==> src/rtl/sseg_pkg.sv <==
// Shared types and constants for the two-digit 7-segment scan driver.
// Pure declarations: no latency, no flow control.
package sseg_pkg;

  typedef enum logic [2:0] {
    ST_OFF,
    ST_SHOW_FIRST,
    ST_BLANK_A,
    ST_SHOW_SECOND,
    ST_BLANK_B
  } state_t;

  localparam logic [6:0] SEG_BLANK = 7'h7F;
  localparam logic [3:0] AN_OFF    = 4'hF;
  localparam logic [3:0] AN_TENS   = 4'b1101;
  localparam logic [3:0] AN_UNITS  = 4'b1110;

  // Counter width for a modulo-n count, never narrower than one bit.
  function automatic int cnt_width(input int n);
    return (n > 1) ? $clog2(n) : 1;
  endfunction

endpackage

==> src/rtl/sseg_pulse_div.sv <==
// Wrapping counter: tc is high on the cycle the count equals last; count wraps to 0 on that edge.
// Synchronous clear wins over counting; no backpressure.
module sseg_pulse_div
  import sseg_pkg::*;
#(
  parameter int DIV = 2,
  localparam int W = cnt_width(DIV)
) (
  input  logic         clk,
  input  logic         reset,
  input  logic         en,
  input  logic         clr,
  input  logic [W-1:0] last,
  output logic         tc
);

  logic [W-1:0] cnt;

  assign tc = en && (cnt == last);

  always_ff @(posedge clk or posedge reset) begin
    if (reset) begin
      cnt <= '0;
    end else if (clr) begin
      cnt <= '0;
    end else if (en) begin
      cnt <= tc ? '0 : cnt + W'(1);
    end
  end

endmodule

==> src/rtl/sseg_scan_driver.sv <==
// Time-multiplexes two captured 7-seg patterns onto a shared cathode bus with blanking and blink.
// seg/an registered, updated on the edge that enters a state; no backpressure (free-running scan).
module sseg_scan_driver
  import sseg_pkg::*;
#(
  parameter int CLK_HZ       = 100_000_000,
  parameter int SCAN_HZ      = 1000,
  parameter int BLANK_CYCLES = 16,
  parameter int BLINK_HZ     = 2
) (
  input  logic       clk,
  input  logic       reset,
  input  logic       enable,
  input  logic       blink,
  input  logic [6:0] ssegFirst,
  input  logic [6:0] ssegSecond,
  output logic [6:0] seg,
  output logic [3:0] an,
  output logic       frame_tick
);

  localparam int DWELL = CLK_HZ / SCAN_HZ;
  localparam int HALF  = CLK_HZ / (2 * BLINK_HZ);
  localparam int TMAX  = (DWELL > BLANK_CYCLES) ? DWELL : BLANK_CYCLES;
  localparam int TW    = cnt_width(TMAX);
  localparam int BW    = cnt_width(HALF);

  state_t     state, nxt;
  logic       ttc, btc;
  logic [TW-1:0] tlast;
  logic       capture;
  logic [6:0] shadow_first, shadow_second;
  logic       phase_on, phase_nxt;
  logic [6:0] seg_d;
  logic [3:0] an_d;

  // One timer serves both dwell and blank; its terminal value follows the current state.
  assign tlast = (state == ST_SHOW_FIRST || state == ST_SHOW_SECOND) ?
                 TW'(DWELL - 1) : TW'(BLANK_CYCLES - 1);

  sseg_pulse_div #(.DIV(TMAX)) u_scan_timer (
    .clk   (clk),
    .reset (reset),
    .en    (state != ST_OFF),
    .clr   ((state == ST_OFF) || !enable),
    .last  (tlast),
    .tc    (ttc)
  );

  sseg_pulse_div #(.DIV(HALF)) u_blink_timer (
    .clk   (clk),
    .reset (reset),
    .en    (blink),
    .clr   (!blink),
    .last  (BW'(HALF - 1)),
    .tc    (btc)
  );

  always_ff @(posedge clk or posedge reset) begin
    if (reset) begin
      state <= ST_OFF;
    end else begin
      state <= nxt;
    end
  end

  always_comb begin
    nxt = state;
    if (!enable) begin
      nxt = ST_OFF;
    end else begin
      case (state)
        ST_OFF:         nxt = ST_SHOW_FIRST;
        ST_SHOW_FIRST:  if (ttc) nxt = ST_BLANK_A;
        ST_BLANK_A:     if (ttc) nxt = ST_SHOW_SECOND;
        ST_SHOW_SECOND: if (ttc) nxt = ST_BLANK_B;
        ST_BLANK_B:     if (ttc) nxt = ST_SHOW_FIRST;
        default:        nxt = ST_OFF;
      endcase
    end
  end

  assign capture   = (nxt == ST_SHOW_FIRST) && (state != ST_SHOW_FIRST);
  assign phase_nxt = !blink ? 1'b1 : (btc ? !phase_on : phase_on);

  // Outputs are precomputed from the next state so they switch on the entering edge.
  always_comb begin
    seg_d = SEG_BLANK;
    an_d  = AN_OFF;
    case (nxt)
      ST_SHOW_FIRST: begin
        seg_d = capture ? ssegFirst : shadow_first;
        an_d  = AN_TENS;
      end
      ST_SHOW_SECOND: begin
        seg_d = shadow_second;
        an_d  = AN_UNITS;
      end
      default: begin
        seg_d = SEG_BLANK;
        an_d  = AN_OFF;
      end
    endcase
    if (!phase_nxt) begin
      seg_d = SEG_BLANK;
      an_d  = AN_OFF;
    end
  end

  always_ff @(posedge clk or posedge reset) begin
    if (reset) begin
      shadow_first  <= SEG_BLANK;
      shadow_second <= SEG_BLANK;
    end else if (capture) begin
      shadow_first  <= ssegFirst;
      shadow_second <= ssegSecond;
    end
  end

  always_ff @(posedge clk or posedge reset) begin
    if (reset) begin
      seg      <= SEG_BLANK;
      an       <= AN_OFF;
      phase_on <= 1'b1;
    end else begin
      seg      <= seg_d;
      an       <= an_d;
      phase_on <= phase_nxt;
    end
  end

  // Decoded purely from registered state; an aborted frame never reaches this cycle.
  assign frame_tick = (state == ST_BLANK_B) && ttc;

endmodule

==> config.mk <==
export PLATFORM = ihp-sg13g2
export DESIGN_NAME = sseg_scan_driver
export DESIGN_NICKNAME = d
export VERILOG_FILES = /design/src/rtl/sseg_pkg.sv /design/src/rtl/sseg_pulse_div.sv /design/src/rtl/sseg_scan_driver.sv
export SDC_FILE = /design/constraint.sdc
export NUM_CORES = 1
export LEC_CHECK = 0
export BUFFER_PORTS_ARGS = -buffer_cell sg13g2_buf_2
export CAP_MARGIN = 20
export CELL_PAD_IN_SITES_DETAIL_PLACEMENT = 0
export CELL_PAD_IN_SITES_GLOBAL_PLACEMENT = 1
export CORE_MARGIN = 20
export CORE_UTILIZATION = 43
export DETAILED_ROUTE_END_ITERATION = 8
export PLACE_DENSITY = 0.84
export SLEW_MARGIN = 20
export SYNTH_ARGS = -nofsm -noshare
export SYNTH_HDL_FRONTEND = slang
export SYNTH_SLANG_ARGS = --single-unit
==> constraint.sdc <==
create_clock -name clk -period 1.8 [get_ports clk]
set_clock_uncertainty 0.05 [all_clocks]
set_input_delay 0.36 -clock clk [delete_from_list [all_inputs] [get_ports clk]]
set_output_delay 0.36 -clock clk [all_outputs]
set_load 0.05 [all_outputs]
## Yosys cells after proc, flatten, opt, wreduce, memory -nomap -nowiden

Index checks and enable logic that the tools add are counted.

- Reduce and logical (&&, ||, !) cells: 11
- $lt $le $gt $ge: 0
- Multiplexer cells: 19
- Eq/ne operators: 9
- Add/subtract/negate cells: 2
- Divide/modulo/power cells: 0
- Shift operators: 0
- Multipliers: 0
- Bitwise gates (word level): 0

Operators by type and width:

| operator | number |
|---|---|
| 2-to-1 mux 17 bit | 4 |
| 2-to-1 mux 25 bit | 2 |
| adder 25 x 1 -> 25 bit (second input constant) | 1 |
| equality test 25 bit (second input constant) | 1 |
| adder 17 x 1 -> 17 bit (second input constant) | 1 |
| equality test 17 bit | 1 |
| 2-to-1 mux 3 bit | 5 |
| one-hot mux 3 bit (5 select lines) | 1 |
| 2-to-1 mux 7 bit | 2 |
| one-hot mux 7 bit (2 select lines) | 1 |
| equality test 3 x 2 -> 1 bit (second input constant) | 3 |
| equality test 3 x 1 -> 1 bit (second input constant) | 2 |
| logical AND 1 bit | 4 |
| 2-to-1 mux 4 bit | 1 |
| one-hot mux 2 bit (2 select lines) | 1 |
| equality test 3 bit (second input constant) | 1 |
| zero test 3 bit | 1 |
| != test 3 x 1 -> 1 bit (second input constant) | 1 |
| nonzero test 3 bit | 1 |
| zero test 1 bit | 2 |
| logical OR 1 bit | 2 |
| 2-to-1 mux 1 bit | 2 |
| nonzero test 2 bit | 1 |

- Bits in read-only memories: 0
- Input port bits: 18
- RAM bits: 0
- Flip-flop bits (word level): 71
- Memories: 0
- Word-level logic and storage cells: 49
- Output and inout bits: 12
- Latch bits: 0

## Logic depth before layout (Yosys ltp)

Gate-level depths: netlist of the first run.

- Depth after elaboration: 13
- Gate-level depth with buffers: 9
- Mapped depth without buffers: 6

## Modules after synthesis

Synthesis of the first run repeated with hierarchy kept, for this count alone.

- Cell total of the unflattened synthesis: 407
- Area total of the unflattened synthesis: 6918.1 µm²

By module, submodules not included:

| module | cells an instance | times used | area an instance (µm²) | sequential area each (µm²) |
|---|---|---|---|---|
| sseg_pulse_div at u_blink_timer | 169 | 1 | 2837.5 | 1224.7 |
| sseg_scan_driver | 125 | 1 | 2179.1 | 1322.7 |
| sseg_pulse_div at u_scan_timer | 113 | 1 | 1901.5 | 832.8 |

## Worst setup path before layout of the first run

Ideal clock, no wire load.

- Path kind: register to output
- Start point: register u_scan_timer.cnt[0]
- End point: output port frame_tick
- Buffers on the path: 1
- Path slack: 0.144 ns
- Arrival time: 1.246 ns
- Cell stages (with the launch flop): 6
- Required time: 1.390 ns
- Path through: dfrbpq_1 -> and4_1 -> buf_1 -> nand3_1 -> a21o_1 -> nor3_1

- Word-level cells in the longest chain between the ends: 3

Ends and longest elaborated chain:

| what | RTL line | source |
|---|---|---|
| start, declared | sseg_pulse_div.sv:17 | `logic [W-1:0] cnt;` |
| start signal, assigned | sseg_pulse_div.sv:27 | `cnt <= tc ? '0 : cnt + W'(1);` |
| equality test 17 bit | sseg_pulse_div.sv:19 | `assign tc = en && (cnt == last);` |
| logical AND 1 bit | sseg_pulse_div.sv:19 |  |
| logical AND 1 bit | sseg_scan_driver.sv:133 | `assign frame_tick = (state == ST_BLANK_B) && ttc;` |
| end, declared | sseg_scan_driver.sv:19 | `output logic frame_tick` |

Every way passes these cells.

## Worst setup path in the final report of the first run

- Start point: register u_scan_timer.cnt[16]
- End point: output port frame_tick

Same word-level chain as after synthesis.

==> results of run 1 <==
## kinds of logic after synthesis
group	share of synthesized area [%]
mux	0.305
compound gates	5.05
flops	56.7
other cells	0.122
simple gates	24.2
buf+inv	3.56
xor+xnor	9.99
## repair_timing
| item | in CTS | in global routing |
|---|---|---|
| setup endpoints to repair | 1 | 3 |
| gates resized for setup | 2 | 3 |
| pin swaps | 2 | 1 |
| setup buffers | 2 | 0 |
## layer usage
layer / GRT usage [%] / up-vias
Metal3: 8.13 / 23
Metal1: - / 1305
Metal5: 0 / -
Metal2: 13.1 / 1055
Metal4: 0 / 0
## through the flow
step                setup slack, ns  cells  cell area, um2
floorplan                     0.144    341            5970
global placement              0.165    381            6310
detailed placement            0.123    381            6310
finish                       0.0959    411            6800
CTS                          0.0282    411            6780
global route                0.00928    411            6800
## state kept, by name, indices dropped and copies added, names as in the netlist
register,cells
u_blink_timer.cnt,25
u_scan_timer.cnt,17
seg,7
shadow_first,7
shadow_second,7
state,3
an,2
phase_on,1
## cell type report
type | instances | area share, %
multi-input combinational | 234 | 35.0
clock inverter | 11 | 0.880
tie | 2 | 0.213
inverter | 27 | 2.19
timing repair buffer | 51 | 6.27
sequential | 69 | 49.7
clock buffer | 17 | 5.76
## synthesized netlist by cell type (3+ instances only)
master	instances
a21oi_1	4
a22oi_1	7
and2_1	17
and3_1	7
and4_1	5
buf_1	9
dfrbpq_1	69
inv_1	27
nand2_1	40
nand2b_1	5
nand3_1	10
nand4_1	11
nor2_1	41
nor2b_1	5
nor3_1	7
nor4_1	6
nor4_2	3
o21ai_1	18
xnor2_1	23
xor2_1	18
## path summary, 6_finish.rpt
| check | from | to | slack (ns) | cells after the start |
|---|---|---|---|---|
| max reg2reg | u_scan_timer.cnt[0] | u_scan_timer.cnt[16] | 0.14 | 7 |
| max in group asynchronous | reset | u_scan_timer.cnt[0] | 0.96 | 4 |
| min in group asynchronous | reset | u_blink_timer.cnt[4] | 0.23 | 2 |
| min | ssegSecond[1] | shadow_second[1] | 0.11 | 2 |
| max | u_scan_timer.cnt[16] | frame_tick | 0.1 | 5 |
| min reg2reg | shadow_second[3] | shadow_second[3] | 0.23 | 2 |
## worst register-to-register path: cells and delay by family (launching register included)
| kind | cells | stage delay, ns |
|---|---|---|
| AO/OA/AOI/OAI | 1 | 0.08 |
| buffers and inverters | 1 | 0.14 |
| flip-flops | 1 | 0.23 |
| AND/OR/NAND/NOR | 5 | 1.04 |
## power breakdown
part / switching [mW] / internal, mW
registers: 0.0206 / 2.14
clock network: 0.425 / 0.687
logic: 0.101 / 0.0527
==> run_results.csv, run 1 <==
group,metric,value,unit
logic_synthesis,synth_largest_area_cell,"dfrbpq_1",
logic_synthesis,avgSynthCellArea,17.5,um2
timing,final_hold_viol_count,0,
critical_path,startpoint_type,"flop",
global_route,grtUsageTotal,5.17,%
floorplanning,io_pins,30,
route,metal4WireLength,90,um
clock_tree,ctsHtreeMaxLevel,4,
global_route,grt_max_degree,17,
logic_synthesis,synth_seq_area_share,56.7,%
global_route,grt_pass1_wl,14500,um
floorplanning,fp-row-count,30,
power_and_ir_drop,power.density,503,mW/mm2
timing,finalSetupViolCount,0,
critical_path,crit_family,"simple AND/OR/NAND/NOR gates",
route,drt-pass1-iter-count,4,
final_layout,fillers,740,
logic_synthesis,synthCells,340,
critical_path,critPathRequiredTime,1.39,ns
logic_synthesis,synthTopCellsByArea,"dfrbpq_1 57%, xnor2_1 5.6%, nor2_1 5.0%",
route,maxUsedRoutingLayer,"Metal4",
logic_synthesis,synth_area,0.00596,mm2
route,drt_iter0_drc,97,
route,via_count,2383,
critical_path,cp-end-kind,"output port",
clock_tree,cts.sinks,69,
floorplanning,die_h,158,um
critical_path,worstPathArrival,1.29,ns
timing,drv_slew,0,
clock_tree,cts.reportedPaths.clkPinSlew,0.03,ns
floorplanning,core_region_area,0.0133,mm2
logic_synthesis,synthDistinctLibCells,26,
clock_tree,cts_root_buf,"buf_4",
final_layout,fin_nets,420,
timing,final.setup.tns,0,ns
floorplanning,die-area,0.0249,mm2
final_layout,final_cell_mix,"68 x dfrbpq_1, 41 x nor2_1, 40 x nand2_1",
logic_synthesis,synth_warnings,1,
logic_synthesis,yosys.area.top_type_share,56.7,%
timing,whs,0.112,ns
place,place_hpwl,6610,um
route,routedWlPerCell,21.5,um
timing,rsz0062_at_grt,"false",
power_and_ir_drop,leakagePower,438,nW
global_route,grt-ovfl-total,0,
timing,fmax,587,MHz
critical_path,worstPathMaxFanout,4,
power_and_ir_drop,finalPower,3.42,mW
critical_path,path_buf_inv,1,
final_layout,ff_latch_area,0.00338,mm2
timing,drv_fanout,1,
global_route,antenna_found_initial,0,
clock_tree,cts_hold_buf,0,
outcome,failed_checks,"fanout limit",
outcome,run_status,"finished with violations",
place,io_buffers,27,
route,vias_per_cell,5.80,
clock_tree,clk_path_buf_depth,2,
min_path,hp-class,"in -> reg",
floorplanning,taps,0,
timing,layout_min_cycle_time,1.70,ns
timing,min_period_over_period,94.7,%
final_layout,final_util,51.2,%
place,gp_congestion,0.482,
clock_tree,clk_latency,0.33,ns
route,ant_nets,0,
route,drt-metal2-wl,5000,um
route,wl,8830,um
final_layout,drive_gt1_share,13.4,%
final_layout,antenna_cells,0,
route,wl_metal3,3730,um
critical_path,critPathKind,"reg -> out",
global_route,grt_pass1_vias,2444,
flow_run,cap_violations,0,
floorplanning,initial_core_util,44.8,%
final_layout,area_delta_synth_final,14.2,%
floorplanning,die_w,158,um
critical_path,path_cells,"and4_1, nand4_1, a21o_1, nor3_2, buf_4",
critical_path,slowest_delay,0.21,ns
logic_synthesis,ys_seq_elements,69,
clock_tree,cts_tree,"done",
critical_path,cp_slowest_cell,"dfrbpq_1",
final_layout,final_common_cell,"dfrbpq_1",
power_and_ir_drop,max-vdd-ir-drop,5040,uV
timing,relSlewSlack,75.1,%
logic_synthesis,synth_flop_cell,"dfrbpq_1",
timing,worst_slew_pin_slew,0.624,ns
clock_tree,cts-buffers-inserted,17,
final_layout,multiInputGateArea,0.00238,mm2
route,drc,0,
Note: power is estimated with default switching activity, not from simulation.
==> inputs of run 2 (changes only) <==
- BUFFER_PORTS_ARGS: -buffer_cell sg13g2_buf_2 -> unset
- CORE_UTILIZATION: 43 -> 45
- CTS_CLUSTER_DIAMETER: unset -> 100
- DONT_BUFFER_PORTS: unset -> 1
==> run 2 against run 1 <==
Power is 0.70% lower. Global-route usage is 0.13 points higher. Sequential share of layout area is 1.6 points higher. Critical path depth stayed put. Utilization is 1.2 points higher. Clock power hardly changed. The run still ends with fanout limit unresolved. First-iteration DRC count is 7.2% higher. Wire length is 1.8% lower. Setup slack better by 0.0095 ns. Critical path type unchanged. Combinational power is 17% lower. Cell count is 6.3% lower.
==> run_results.csv, run 2 (synthesis results as in run 1) <==
group,metric,value,unit
place,io_buffers,0,
floorplanning,taps,0,
floorplanning,die_w,155,um
min_path,holdCritStartpoint,"ssegSecond[1]",
final_layout,fin_nets,394,
place,pre_cts_ws,0.134,ns
critical_path,regToRegSetupSlack,0.16,ns
timing,worst_slew_pin_slew,0.352,ns
power_and_ir_drop,combPwrFrac,3.8,%
clock_tree,clk_latency,0.33,ns
final_layout,final_cell_mix,"66 x dfrbpq_1, 41 x nor2_1, 40 x nand2_1",
final_layout,reg.largest.list,"u_blink_timer.cnt (25), u_scan_timer.cnt (17)",
timing,drv_slew,0,
place,gp_congestion,0.483,
route,ant_nets,0,
global_route,grt_pass1_vias,2390,
floorplanning,io_pins,30,
final_layout,stdcell_count,385,
timing,layout_min_cycle_time,1.69,ns
critical_path,worstPathArrival,1.28,ns
final_layout,final_util,52.4,%
outcome,run_status,"finished with violations",
final_layout,final_area,0.00659,mm2
critical_path,cp_slowest_cell,"dfrbpq_2",
global_route,antenna_found_initial,0,
timing,relSlewSlack,86.0,%
power_and_ir_drop,switching_share,15.8,%
route,wl,8670,um
min_path,whs_endpoint,"shadow_second[1]",
power_and_ir_drop,p_int,2.86,mW
min_path,hp-class,"in -> reg",
timing,finalSetupViolCount,0,
timing,min_period_over_period,94.1,%
floorplanning,fp-row-count,29,
route,vias_per_cell,5.99,
final_layout,antenna_cells,0,
outcome,failed_checks,"fanout limit",
timing,setup_slack,0.105,ns
critical_path,critPathRequiredTime,1.39,ns
clock_tree,ctsHtreeMaxLevel,4,
clock_tree,cts_tree,"done",
route,drc,0,
route,via_count,2306,
global_route,grt-ovfl-total,0,
global_route,grtUsageTotal,5.30,%
critical_path,startpoint_type,"flop",
clock_tree,cts_hold_buf,0,
route,drt-pass1-iter-count,4,
final_layout,area_delta_synth_final,10.6,%
timing,drv_fanout,1,
global_route,grt_max_degree,17,
floorplanning,die_h,155,um
critical_path,worstPathMaxFanout,4,
power_and_ir_drop,seqPwrFrac,63.4,%
clock_tree,cts_root_buf,"buf_4",
route,drt_iter0_drc,104,
floorplanning,die-area,0.0240,mm2
floorplanning,initial_core_util,47.4,%
critical_path,slowest_delay,0.20,ns
power_and_ir_drop,max-vdd-ir-drop,5520,uV
route,routedWlPerCell,22.5,um
final_layout,drive_gt1_share,8.57,%
power_and_ir_drop,power.net_switching,0.539,mW
critical_path,rr_endpoint,"u_scan_timer.cnt[16]",
clock_tree,cts.sinks,69,
timing,final_hold_viol_count,0,
critical_path,path_cells,"and4_1, nand4_1, a21o_1, nor3_2, buf_8",
floorplanning,core_region_area,0.0126,mm2
timing,fmax,590,MHz
place,placed_cell_area,0.00605,mm2
global_route,grt_pass1_wl,14200,um
final_layout,largest_register,"u_blink_timer.cnt",
power_and_ir_drop,leakagePower,405,nW
clock_tree,cts-buffers-inserted,17,
place,dpl.cell_count,353,
flow_run,cap_violations,0,
power_and_ir_drop,power.density,516,mW/mm2
min_path,hold_depth,1,
critical_path,r2r-start,"u_scan_timer.cnt[0]",
final_layout,final_common_cell,"dfrbpq_1",
clock_tree,cts.reportedPaths.clkPinSlew,0.03,ns
power_and_ir_drop,p_clk_share,32.8,%
final_layout,largest_register_ffs,25,
timing,whs,0.0547,ns
critical_path,critPathKind,"reg -> out",
clock_tree,clk_path_buf_depth,2,
place,place_hpwl,6310,um
critical_path,cp-end-kind,"output port",
critical_path,rr_worst_depth,7,
-- run 2: cell count changes in the layout (fill, tap and decap cells not counted), sizes merged --
cell  before  now
buf       68   42
-- run 2: what timing repair did --
item | in CTS | in global routing
setup buffers | 2 | 2
gates cloned | 0 | 0
gates resized for setup | 4 | 7
pin swaps | 2 | 4
setup endpoints to repair | 1 | 9
-- run 2: power by group through the flow --
stage / sequential, mW / combinational (mW) / clock [mW]
floorplan: 2.17 / 0.103 / 0
global placement: 2.18 / 0.126 / 0
detailed placement: 2.18 / 0.129 / 0
CTS: 2.16 / 0.129 / 1.14
global route: 2.16 / 0.143 / 1.21
finish: 2.16 / 0.128 / 1.11
-- run 2: routing by layer --
metal | GRT usage [%] | wire (um)
Metal4 | 0 | 82
Metal2 | 14.4 | 5060
Metal3 | 7.66 | 3520
Metal5 | 0 | 0
-- run 2: how the worst max path moves through the flow --
stage / to / slack [ns] / depth (start not counted) / startpoint
detailed placement: seg[4] / 0.13 / 6 / u_blink_timer.cnt[0]
floorplan: frame_tick / 0.14 / 5 / u_scan_timer.cnt[0]
global placement: seg[1] / 0.20 / 6 / u_blink_timer.cnt[0]
CTS: frame_tick / 0.04 / 5 / u_scan_timer.cnt[7]
global route: frame_tick / -0.003 / 5 / u_scan_timer.cnt[15]
finish: frame_tick / 0.11 / 5 / u_scan_timer.cnt[16]
-- run 2: critical path: cells and delay by family (launching register included) --
family,cells,cell delay (ns)
flops,1,0.20
simple gates,3,0.45
buf+inv,1,0.12
compound gates,1,0.18
-- run 2: metrics by stage --
stage | setup TNS [ns] | power [mW]
3_5_place_dp | 0 | 2.31
3_3_place_gp | 0 | 2.30
2_1_floorplan | 0 | 2.27
5_1_grt | -0.00336 | 3.51
6_report | 0 | 3.40
4_1_cts | 0 | 3.42
-- run 2: final cells by class --
class / count / area [um2]
Inverter: 27 / 149
Timing Repair Buffer: 25 / 200
Clock buffer: 17 / 392
Fill cell: 704 / 5990
Multi-Input combinational cell: 234 / 2390
Tie cell: 2 / 14.5
Sequential cell: 69 / 3390
Clock inverter: 11 / 59.9
==> inputs of run 3 (changes only) <==
- CTS_BUF_LIST: unset -> sg13g2_buf_16
==> run 3 against run 2 <==
The flow still finishes with violations (fanout limit). Cell count is 1.0% lower. Sequential share of layout area down 2.5 points. Critical path depth did not move. Non-clock buffer count fell by 4. Register-to-register slack got worse by 0.03 ns. Clock power rose by 72%. Global-route usage hardly changed. Combinational power barely moved. Sequential cell count unchanged. Count of clock-buffer cells in the layout stayed put. Critical path type unchanged. Largest power group unchanged.
==> run_results.csv, run 3 (synthesis results as in run 1) <==
group,metric,value,unit
timing,rsz0062_at_grt,"false",
clock_tree,ctsHtreeMaxLevel,4,
floorplanning,core_region_area,0.0126,mm2
floorplanning,fp-row-count,29,
critical_path,worstPathArrival,1.27,ns
final_layout,area_delta_synth_final,16.1,%
power_and_ir_drop,finalPower,4.20,mW
place,place_hpwl,6310,um
outcome,run_status,"finished with violations",
timing,final.setup.tns,0,ns
power_and_ir_drop,p_clk_share,45.5,%
power_and_ir_drop,power.density,608,mW/mm2
timing,worst_slew_pin_slew,0.350,ns
floorplanning,die-area,0.0240,mm2
power_and_ir_drop,power.net_switching,0.646,mW
critical_path,path_cells,"and4_2, nand3_1, a21o_1, nor3_1, buf_4",
final_layout,final_cell_mix,"69 x dfrbpq_1, 41 x nor2_1, 40 x nand2_1",
final_layout,fin_nets,390,
route,vias_per_cell,6.01,
route,wl,8680,um
floorplanning,die_w,155,um
critical_path,worstPathMaxFanout,7,
power_and_ir_drop,switching_share,15.4,%
floorplanning,die_h,155,um
timing,drv_slew,0,
final_layout,stdcell_count,381,
global_route,grt_pass1_wl,14300,um
critical_path,critPathKind,"reg -> out",
clock_tree,cts.reportedPaths.clkPinSlew,0.02,ns
final_layout,fillers,678,
timing,min_period_over_period,93.3,%
power_and_ir_drop,leakagePower,396,nW
clock_tree,cts-buffers-inserted,17,
clock_tree,cts.sinks,69,
timing,final_hold_viol_count,0,
clock_tree,clk_path_buf_depth,2,
final_layout,largest_register,"u_blink_timer.cnt",
floorplanning,io_pins,30,
global_route,grt_pass1_vias,2377,
critical_path,slowest_delay,0.25,ns
final_layout,drive_gt1_share,7.35,%
route,routedWlPerCell,22.8,um
outcome,failed_checks,"fanout limit",
timing,layout_min_cycle_time,1.68,ns
critical_path,cp_slowest_cell,"and4_2",
global_route,grt_max_degree,17,
place,dpl.cell_count,353,
place,io_buffers,0,
timing,whs,0.181,ns
power_and_ir_drop,combPwrFrac,3.1,%
route,drt_iter0_drc,89,
clock_tree,clk_latency,0.21,ns
route,via_count,2289,
clock_tree,cts_tree,"done",
final_layout,reg.largest.list,"u_blink_timer.cnt (25), u_scan_timer.cnt (17)",
timing,drv_fanout,1,
route,drc,0,
final_layout,antenna_cells,0,
global_route,grtUsageTotal,5.31,%
critical_path,startpoint_type,"flop",
floorplanning,initial_core_util,47.4,%
timing,finalSetupViolCount,0,
power_and_ir_drop,seqPwrFrac,51.4,%
timing,relSlewSlack,86.0,%
critical_path,critPathRequiredTime,1.39,ns
place,gp_congestion,0.483,
clock_tree,cts_root_buf,"buf_16",
route,ant_nets,0,
power_and_ir_drop,p_int,3.56,mW
min_path,hp-class,"in -> reg",
critical_path,cp-end-kind,"output port",
floorplanning,taps,0,
route,drt-pass1-iter-count,4,
clock_tree,post_cts.repair.setup_buffers,0,
flow_run,cap_violations,0,
global_route,grt-ovfl-total,0,
power_and_ir_drop,max-vdd-ir-drop,3120,uV
final_layout,largest_register_ffs,25,
timing,fmax,596,MHz
final_layout,final_common_cell,"dfrbpq_1",
global_route,antenna_found_initial,0,
run 3: cell types whose count changed in the layout (fill, tap and decap cells not counted), sizes merged:
cell | previous run | this run
buf | 42 | 38
run 3: critical path: cells and delay by family, from the launching register on:
kind            cells  cell delay [ns]
simple gates        3             0.50
flops               1             0.21
compound gates      1             0.18
buf+inv             1             0.16
run 3: power groups by stage:
stage | Combinational, mW | Sequential, mW | Clock, mW
3_5_place_dp | 0.129 | 2.18 | 0
3_3_place_gp | 0.126 | 2.18 | 0
5_1_grt | 0.144 | 2.17 | 2.00
6_report | 0.128 | 2.16 | 1.91
4_1_cts | 0.130 | 2.16 | 1.94
2_1_floorplan | 0.103 | 2.17 | 0
run 3: layer usage:
layer	global-route usage, %	up-vias	wire [um]
Metal3	7.91	22	3500
Metal2	14.1	1017	5090
Metal5	0	-	0
Metal4	0	0	94
Metal1	-	1250	-
run 3: final timing paths:
kind / end / slack (ns) / start / cells after the start
setup / recovery: frame_tick / 0.12 / u_scan_timer.cnt[1] / 5
hold / removal: shadow_second[1] / 0.18 / ssegSecond[1] / 1
setup reg to reg: seg[4] / 0.13 / u_blink_timer.cnt[0] / 6
hold reg to reg: shadow_second[6] / 0.23 / shadow_second[6] / 2
max in group asynchronous: u_blink_timer.cnt[22] / 0.88 / reset / 3
min in group asynchronous: u_scan_timer.cnt[1] / 0.29 / reset / 1
run 3: through the flow:
step / setup WS (ns) / instance area [um2] / util [%]
final: 0.121 / 6920 / 55.0
after global routing: 0.00291 / 6920 / 55.0
after CTS: 0.00102 / 6890 / 54.8
after detailed placement: 0.134 / 6050 / 48.1
after global placement: 0.202 / 6050 / 48.1
after floorplan: 0.144 / 5970 / -
run 3: what timing repair did:
item                                    4_1_cts  5_1_grt
resized for setup                             0        5
endpoints found under the setup margin        0        5
hold buffers                                  0        0
run 3: cell type report:
type	count	area [um2]	share of cell area [%]
Clock buffer	17	771	11.1
Clock inverter	11	59.9	0.866
Inverter	27	149	2.15
Multi-Input combinational cell	234	2380	34.4
Sequential cell	69	3380	48.9
Tie cell	2	14.5	0.210
Timing Repair Buffer	21	161	2.33
